--- config.mk ---
export PLATFORM = ihp-sg13g2
export DESIGN_NAME = mem_arbiter
export DESIGN_NICKNAME = d
export VERILOG_FILES = /design/src/rtl/mem_arbiter.sv
export SDC_FILE = /design/constraint.sdc
export NUM_CORES = 1
export LEC_CHECK = 0
export ABC_CLOCK_PERIOD_IN_PS = 4600
export BUFFER_PORTS_ARGS = -buffer_cell sg13g2_buf_2
export CORE_AREA = 20 20 217 220
export CTS_BUF_LIST = sg13g2_buf_8
export CTS_CLUSTER_DIAMETER = 200
export CTS_CLUSTER_SIZE = 7
export DETAILED_ROUTE_END_ITERATION = 10
export DIE_AREA = 0 0 237 240
export GPL_ROUTABILITY_DRIVEN = 0
export HOLD_SLACK_MARGIN = 0.1
export MAX_ROUTING_LAYER = Metal4
export PLACE_DENSITY = 0.81
export SYNTH_ARGS = -nofsm -noshare
export SYNTH_HDL_FRONTEND = slang
export SYNTH_HIERARCHICAL = 1
export SYNTH_SLANG_ARGS = --single-unit
--- constraint.sdc ---
create_clock -name clk -period 4.6 [get_ports clk]
set_input_delay 0.92 -clock clk [delete_from_list [all_inputs] [get_ports clk]]
set_output_delay 0.92 -clock clk [all_outputs]
set_load 0.05 [all_outputs]
--- src/rtl/mem_arbiter.sv ---
// -----------------------------------------------------------------------------
// mem_arbiter
//
// Shares one line-wide memory port between an instruction cache (read-only
// line fills) and a data cache (line fills and writebacks). Only one
// transaction is in flight at a time. When both caches ask in the same
// IDLE cycle, the one that was not served last wins. After reset the
// last-served register points at the instruction cache, so the data cache
// wins the first tie.
//
// When a request is granted, the arbiter latches its address, write data and
// direction. The pmem_* address, data and strobe outputs come only from
// those latched values. A requester may therefore drop or change its request
// mid-transaction without disturbing the memory side.
//
// Ports
//   clk, reset             clock, asynchronous active-high reset
//   i_read, i_address      instruction-cache fill request and line address
//   i_resp, i_rdata        completion pulse / fill data to instruction cache
//   d_read, d_write        data-cache fill / writeback request
//   d_address, d_wdata     data-cache line address and writeback data
//   d_resp, d_rdata        completion pulse / fill data to data cache
//   pmem_read, pmem_write  strobes to shared memory (never both)
//   pmem_address           latched line address to shared memory
//   pmem_wdata             latched writeback data to shared memory
//   pmem_rdata, pmem_resp  read data and completion pulse from shared memory
//   busy                   high whenever a transaction is being served
// -----------------------------------------------------------------------------

module mem_arbiter_checker (
    input logic clk,
    input logic reset,
    input logic busy,
    input logic pmem_read,
    input logic pmem_write,
    input logic i_resp,
    input logic d_resp
);

    // The two memory strobes are mutually exclusive
    a_strobe_excl: assert property (@(posedge clk) disable iff (reset)
        !(pmem_read && pmem_write));

    // Exactly one strobe is active while serving, none while idle
    a_busy_strobe: assert property (@(posedge clk) disable iff (reset)
        busy == (pmem_read || pmem_write));

    // At most one requester sees a completion pulse
    a_resp_excl: assert property (@(posedge clk) disable iff (reset)
        !(i_resp && d_resp));

    // No completion pulse can come out of the idle state
    a_idle_no_resp: assert property (@(posedge clk) disable iff (reset)
        !busy |-> !(i_resp || d_resp));

endmodule

module mem_arbiter #(
    parameter int ADDR_WIDTH = 16,
    parameter int LINE_WIDTH = 128
) (
    input  logic                  clk,
    input  logic                  reset,

    input  logic                  i_read,
    input  logic [ADDR_WIDTH-1:0] i_address,
    output logic                  i_resp,
    output logic [LINE_WIDTH-1:0] i_rdata,

    input  logic                  d_read,
    input  logic                  d_write,
    input  logic [ADDR_WIDTH-1:0] d_address,
    input  logic [LINE_WIDTH-1:0] d_wdata,
    output logic                  d_resp,
    output logic [LINE_WIDTH-1:0] d_rdata,

    output logic                  pmem_read,
    output logic                  pmem_write,
    output logic [ADDR_WIDTH-1:0] pmem_address,
    output logic [LINE_WIDTH-1:0] pmem_wdata,
    input  logic [LINE_WIDTH-1:0] pmem_rdata,
    input  logic                  pmem_resp,

    output logic                  busy
);

    typedef enum logic [1:0] {
        IDLE    = 2'd0,
        SERVE_I = 2'd1,
        SERVE_D = 2'd2
    } state_t;

    // Encoding of the last-served requester
    localparam logic GRANT_I = 1'b0;
    localparam logic GRANT_D = 1'b1;

    state_t                  state_r;
    state_t                  state_next_s;
    logic                    last_grant_r;
    logic                    last_grant_next_s;

    logic [ADDR_WIDTH-1:0]   addr_r;
    logic [LINE_WIDTH-1:0]   wdata_r;
    logic                    write_r;
    logic                    write_next_s;

    logic                    busy_r;
    logic                    rd_strobe_r;
    logic                    wr_strobe_r;
    logic                    busy_next_s;
    logic                    rd_next_s;
    logic                    wr_next_s;

    logic                    i_req_s;
    logic                    d_req_s;
    logic                    grant_i_s;
    logic                    grant_d_s;

    // Request decode and grant selection; grants only ever fire in IDLE
    always_comb begin
        i_req_s   = i_read;
        d_req_s   = d_read | d_write;
        grant_i_s = 1'b0;
        grant_d_s = 1'b0;
        if (state_r == IDLE) begin
            if (i_req_s && d_req_s) begin
                // Tie: favour whoever was not served last
                if (last_grant_r == GRANT_I) begin
                    grant_d_s = 1'b1;
                end else begin
                    grant_i_s = 1'b1;
                end
            end else if (d_req_s) begin
                grant_d_s = 1'b1;
            end else if (i_req_s) begin
                grant_i_s = 1'b1;
            end else begin
                grant_i_s = 1'b0;
                grant_d_s = 1'b0;
            end
        end else begin
            grant_i_s = 1'b0;
            grant_d_s = 1'b0;
        end
    end

    // Next-state logic; last_grant moves only when a transaction completes
    always_comb begin
        state_next_s      = state_r;
        last_grant_next_s = last_grant_r;
        case (state_r)
            IDLE: begin
                if (grant_d_s) begin
                    state_next_s = SERVE_D;
                end else if (grant_i_s) begin
                    state_next_s = SERVE_I;
                end else begin
                    // A stray pmem_resp here is deliberately ignored
                    state_next_s = IDLE;
                end
            end
            SERVE_I: begin
                if (pmem_resp) begin
                    state_next_s      = IDLE;
                    last_grant_next_s = GRANT_I;
                end else begin
                    state_next_s = SERVE_I;
                end
            end
            SERVE_D: begin
                if (pmem_resp) begin
                    state_next_s      = IDLE;
                    last_grant_next_s = GRANT_D;
                end else begin
                    state_next_s = SERVE_D;
                end
            end
            default: begin
                state_next_s      = IDLE;
                last_grant_next_s = GRANT_I;
            end
        endcase
    end

    // Next values of the registered strobes, derived from the next state and direction
    always_comb begin
        write_next_s = write_r;
        if (grant_d_s) begin
            // A simultaneous read and write is treated as a write
            write_next_s = d_write;
        end else if (grant_i_s) begin
            write_next_s = 1'b0;
        end else begin
            write_next_s = write_r;
        end
        busy_next_s = (state_next_s != IDLE);
        rd_next_s   = busy_next_s & ~write_next_s;
        wr_next_s   = busy_next_s &  write_next_s;
    end

    // State, last-grant and registered strobe/busy flops
    always_ff @(posedge clk or posedge reset) begin
        if (reset) begin
            state_r      <= IDLE;
            last_grant_r <= GRANT_I;
            write_r      <= 1'b0;
            busy_r       <= 1'b0;
            rd_strobe_r  <= 1'b0;
            wr_strobe_r  <= 1'b0;
        end else begin
            state_r      <= state_next_s;
            last_grant_r <= last_grant_next_s;
            write_r      <= write_next_s;
            busy_r       <= busy_next_s;
            rd_strobe_r  <= rd_next_s;
            wr_strobe_r  <= wr_next_s;
        end
    end

    // Capture address and data of the granted requester at the grant edge
    always_ff @(posedge clk or posedge reset) begin
        if (reset) begin
            addr_r  <= {ADDR_WIDTH{1'b0}};
            wdata_r <= {LINE_WIDTH{1'b0}};
        end else if (grant_d_s) begin
            addr_r  <= d_address;
            wdata_r <= d_wdata;
        end else if (grant_i_s) begin
            // Instruction fills carry no data; clear so stale writeback data does not linger
            addr_r  <= i_address;
            wdata_r <= {LINE_WIDTH{1'b0}};
        end else begin
            addr_r  <= addr_r;
            wdata_r <= wdata_r;
        end
    end

    // Completion pulses must coincide with pmem_resp, so they stay combinational
    always_comb begin
        i_resp = (state_r == SERVE_I) & pmem_resp;
        d_resp = (state_r == SERVE_D) & pmem_resp;
    end

    assign busy         = busy_r;
    assign pmem_read    = rd_strobe_r;
    assign pmem_write   = wr_strobe_r;
    assign pmem_address = addr_r;
    assign pmem_wdata   = wdata_r;
    // Fill data is a straight pass-through; caches qualify it with their resp
    assign i_rdata      = pmem_rdata;
    assign d_rdata      = pmem_rdata;

    mem_arbiter_checker u_checker (
        .clk        (clk),
        .reset      (reset),
        .busy       (busy_r),
        .pmem_read  (rd_strobe_r),
        .pmem_write (wr_strobe_r),
        .i_resp     (i_resp),
        .d_resp     (d_resp)
    );

endmodule

* Word level (Yosys, flattened, before mapping)
Cells that the tools add are included.
** Cells by class
- Eq/ne operators :: 4
- Multiplexer cells :: 23
- Bitwise operators :: 7
- Reduce and logical (&&, ||, !) cells :: 5
** Operators by type and width (count)
- 2-to-1 mux 128 bit :: 2
- 2-to-1 mux 16 bit :: 2
- 2-to-1 mux 1 bit :: 15
- case mux 2 bit (3 select lines) :: 1
- bitwise AND 1 bit :: 4
- 2-to-1 mux 2 bit :: 2
- != test 2 bit, second input constant :: 2
- nonzero test 2 bit :: 2
- case mux 1 bit (3 select lines) :: 1
- AND reduction 3 bit :: 1
- == test 2 x 1 -> 1 bit, second input constant :: 1
- == test 2 bit, second input constant :: 1
- logical NOT 2 bit :: 1
- inverter 1 bit :: 2
- logical AND 1 bit :: 1
- OR 1 bit :: 1
** Storage, ports and cells
- Register bits after elaboration :: 151
- Output and inout port bits :: 405

* Depth between registers and ports, before layout
- Depth after elaboration :: 9
- Depth in mapped cells :: 7
- Gate-level depth less buffers :: 4

* Least setup slack after synthesis
OpenSTA, ideal clock, no wires.
- Path type :: input to output
- Start point :: input pmem_resp
- End point :: output d_resp
- Data arrival time :: 1292 ps
- Required time :: 3680 ps
- Setup slack :: 2388 ps
- Cell stages on the path :: 2
- Cells stage by stage :: inv_1 nor2_1
** On the way
- Word-level cells in the longest chain between the ends :: 1
** Ends and longest elaborated chain
- from (decl) :: line 82 : input logic pmem_resp,
- bitwise AND 1 bit :: line 241 : d_resp = (state_r == SERVE_D) & pmem_resp;
- to (decl) :: line 74 : output logic d_resp,
No other way between the ends.

* Worst setup path after layout
- Start point :: input d_write
- End point :: register addr_r[6], in the netlist pmem_address[6]
** On the way
- Word-level cells in the longest chain between the ends :: 5
- Elaborated cells between the ends (all ways) :: 10
** Ends and longest elaborated chain
- from (decl) :: line 71 : input logic d_write,
- OR 1 bit (*) :: line 122 : d_req_s = d_read | d_write;
- 2-to-1 mux 1 bit or logical AND 1 bit (tied branches) :: line 133, 126
- 2-to-1 mux 1 bit :: line 126 : if (i_req_s && d_req_s) begin
- 2-to-1 mux 1 bit :: line 125 : if (state_r == IDLE) begin
- 2-to-1 mux 16 bit or nonzero test 2 bit (tied branches)
- to (signal assigned) :: line 223 : addr_r <= {ADDR_WIDTH{1'b0}};
- to (signal assigned) :: line 226 : addr_r <= d_address;
- to (signal assigned) :: line 230 : addr_r <= i_address;
- to (decl) :: line 102 : logic [ADDR_WIDTH-1:0] addr_r;
Mark *: on every way between the ends. The rest lies on a longest branch, timed or not.
A chain may end at the register's enable or synchronous reset.

==> flow_summary.yaml <==
pwr:
  pwr_density_cell_nw_per_um2: 407
  peakVddDrop_mv: 6.49
  p_total_uw: 6070
  p_leak_uw: 1.59
sta:
  setup_viol: 0
  hold_viol: 0
  worst_pin_slew_ns: 0.552
  rsz0062_at_grt: "no"
  worst_slack_ns: 2.24
  finalWorstPathRequiredPeriod_ns: 2.36
  slew_viol_final: 0
  fin_crit_sh_pct: 51.3
  slew_headroom_pct: 78.0
  drv_fanout: 1
  max_freq_mhz: 424
  finClkSkew_ns: 0.00742
  fin_setup_tns_ns: 0
critical_path:
  r2r-start: "state_r[1]"
  worstPathCellList: "buf_2 -> or2_1 -> o21ai_1 -> buf_1 -> buf_1 -> buf_1 -> buf_1 -> a21oi_1 -> a22oi_1"
  reg2reg_slack_ns: 2.96
  worstReg2RegEnd: "pmem_wdata[74]"
  crit_top_cell: "buf_1"
  path_max_fanout: 8
  crit_required_ns: 4.77
  slowest_delay_ns: 0.45
  startpoint_type: "primary input"
  end_kind: "flop"
  worstSetupStartpoint: "d_write"
  r2r_cells: 8
  crit_arrival_ns: 2.53
  path_class: "primary input to flop"
  cpMaxStageDelayCell: "o21ai_1"
global_routing:
  grt_pass1_wl_mm: 47.9
  grt_usage_pct: 10.4
  grt_pass1_vias: 6236
  overflow: 0
  use_metal3_pct: 14.0
  busiest_layer: "Metal2"
  antenna_found_initial: 0
  grt_start_max_net_pins: 17
  metal4_usage_pct: 0.310
  grtUsagemetal2_pct: 15.9
finish:
  fill_cells: 2380
  final_common_cell: "buf_2"
  drive_gt1_share_pct: 38.3
  area_delta_synth_final_pct: 16.5
  final_cell_mix: "buf_2, inv_1, dfrbpq_1"
  diodes: 0
  fin_nets: 1240
floorplanning:
  io_pins: 699
  core_area_um2: 38700
  placementRows: 52
  tap_cells: 0
  die_w_um: 237
  dieArea_um2: 56900
  start_util_pct: 33.1
  die_h_um: 240
job:
  cap_violations: 0
cts:
  cts_root_buffer: "buf_8"
  clkSlewWorstSetupHoldPaths_ns: 0.03
  htreeDepth: 5
  insertion_delay_ns: 0.30
  postCtsSetupRepairBufs: 0
  clkSinkCount: 151
  cts_resized: 0
  numCtsBuffers: 49
  cts_hold_buffers: 0
  cts_buffer_depth: 3
  cts_tree: "done"
detailed_routing:
  drc_errors: 0
  drt_wl_total_mm: 33.9
  drtIter0Drc: 313
  dr_total_vias: 5676
  ant_nets: 0
  dr.pass1.iters: 4
  viasPerCell: 5.96
  wire_per_inst_um: 35.6
placed_design:
  hpwl_mm: 27.6
  port_buffers: 314
  detailedPlace.worstSlack_ns: 1.83
worst_hold_path:
  hp-class: "flop to flop"
  whs_path_depth: 2
  hp-start: "pmem_wdata[68]"
  hold_path_end: "pmem_wdata[68]"
logic_synthesis:
  synth_nets: 1091
  synth_cell_types: 21
  synth.cell_area_um2: 12800
  syn_inst: 797
  yosys_warnings: 3
  ys_seq_elements: 151
  avgSynthCellArea_um2: 16.1
  ys_seq_area_share_pct: 57.8
status:
  violations: "fanout limit"
  status: "complete, but fails checks"
## worst max-delay path: cells and delay by family
family	cells	cell delay, ns
AOI/OAI and AO/OA	3	0.60
and+or+nand+nor	1	0.15
buffers and inverters	5	0.84
## power by group
part	internal [uW]	switching (uW)	total [uW]
clock network	785	417	1200
logic	601	1540	2140
registers	2540	190	2730
total	3920	2150	6070
## sequential cells by signal, indices dropped and copies added, names as in the netlist
register and cells:
pmem_address 16, busy 1, state_r 2, pmem_write 1, pmem_read 1, last_grant_r 1, write_r 1, pmem_wdata 128
## worst max path at each step
stage                      end  cells after the start
2_1_floorplan             busy                      1
3_5_place_dp   pmem_wdata[105]                      9
4_1_cts        pmem_wdata[105]                      9
6_report       pmem_address[6]                      9
5_1_grt        pmem_wdata[106]                      9
3_3_place_gp   pmem_wdata[110]                      9
## per-stage QoR
stage | hold WS [ns] | cell area (um^2) | util [%] | instances
after floorplan | 0.293 | 12800 | - | 797
after global placement | 0.286 | 13700 | 35.4 | 895
after detailed placement | 0.291 | 13700 | 35.4 | 895
after CTS | 0.298 | 14900 | 38.6 | 953
after global routing | 0.309 | 14900 | 38.6 | 953
final | 0.296 | 14900 | 38.6 | 953
## final cells by class
cell class / count / area, um^2 / share of cell area (%)
sequential: 151 / 7400 / 49.6
timing repair buffer: 390 / 3400 / 22.8
multi-input combinational: 206 / 2100 / 14.1
clock buffer: 49 / 1160 / 7.75
inverter: 148 / 806 / 5.40
clock inverter: 9 / 49.0 / 0.328
## synth_stat cells
cell | instances | area, um^2
nor2_2 | 1 | 10.9
buf_4 | 2 | 29.0
a22oi_1 | 146 | 1580
o21ai_1 | 5 | 45.4
inv_1 | 148 | 806
nand2b_1 | 5 | 45.4
nor2b_1 | 1 | 9.07
nand3_1 | 1 | 9.07
and3_1 | 2 | 25.4
buf_16 | 1 | 45.4
buf_2 | 14 | 127
buf_8 | 18 | 425
and2_1 | 1 | 9.07
nand3b_1 | 1 | 12.7
nand2_1 | 17 | 123
dfrbpq_1 | 151 | 7400
a21oi_1 | 18 | 163
nor3_1 | 1 | 9.07
or2_1 | 1 | 9.07
nor2_1 | 6 | 43.5
buf_1 | 257 | 1870
## logic make-up (layout without fill, tap and decap cells)
kind of cell | Yosys count | after routing | synth area share (%)
buffers and inverters | 440 | 596 | 25.8
DFF | 151 | 151 | 57.8
AOI/OAI and AO/OA | 169 | 169 | 14.0
and+or+nand+nor | 37 | 37 | 2.40
## per-layer routing
metal   up-vias  wire (um)
Metal4        0        655
Metal5        -          0
Metal3      135      17200
Metal1     2744          -
Metal2     2797      16000
Power figures use the tool's default switching activity.
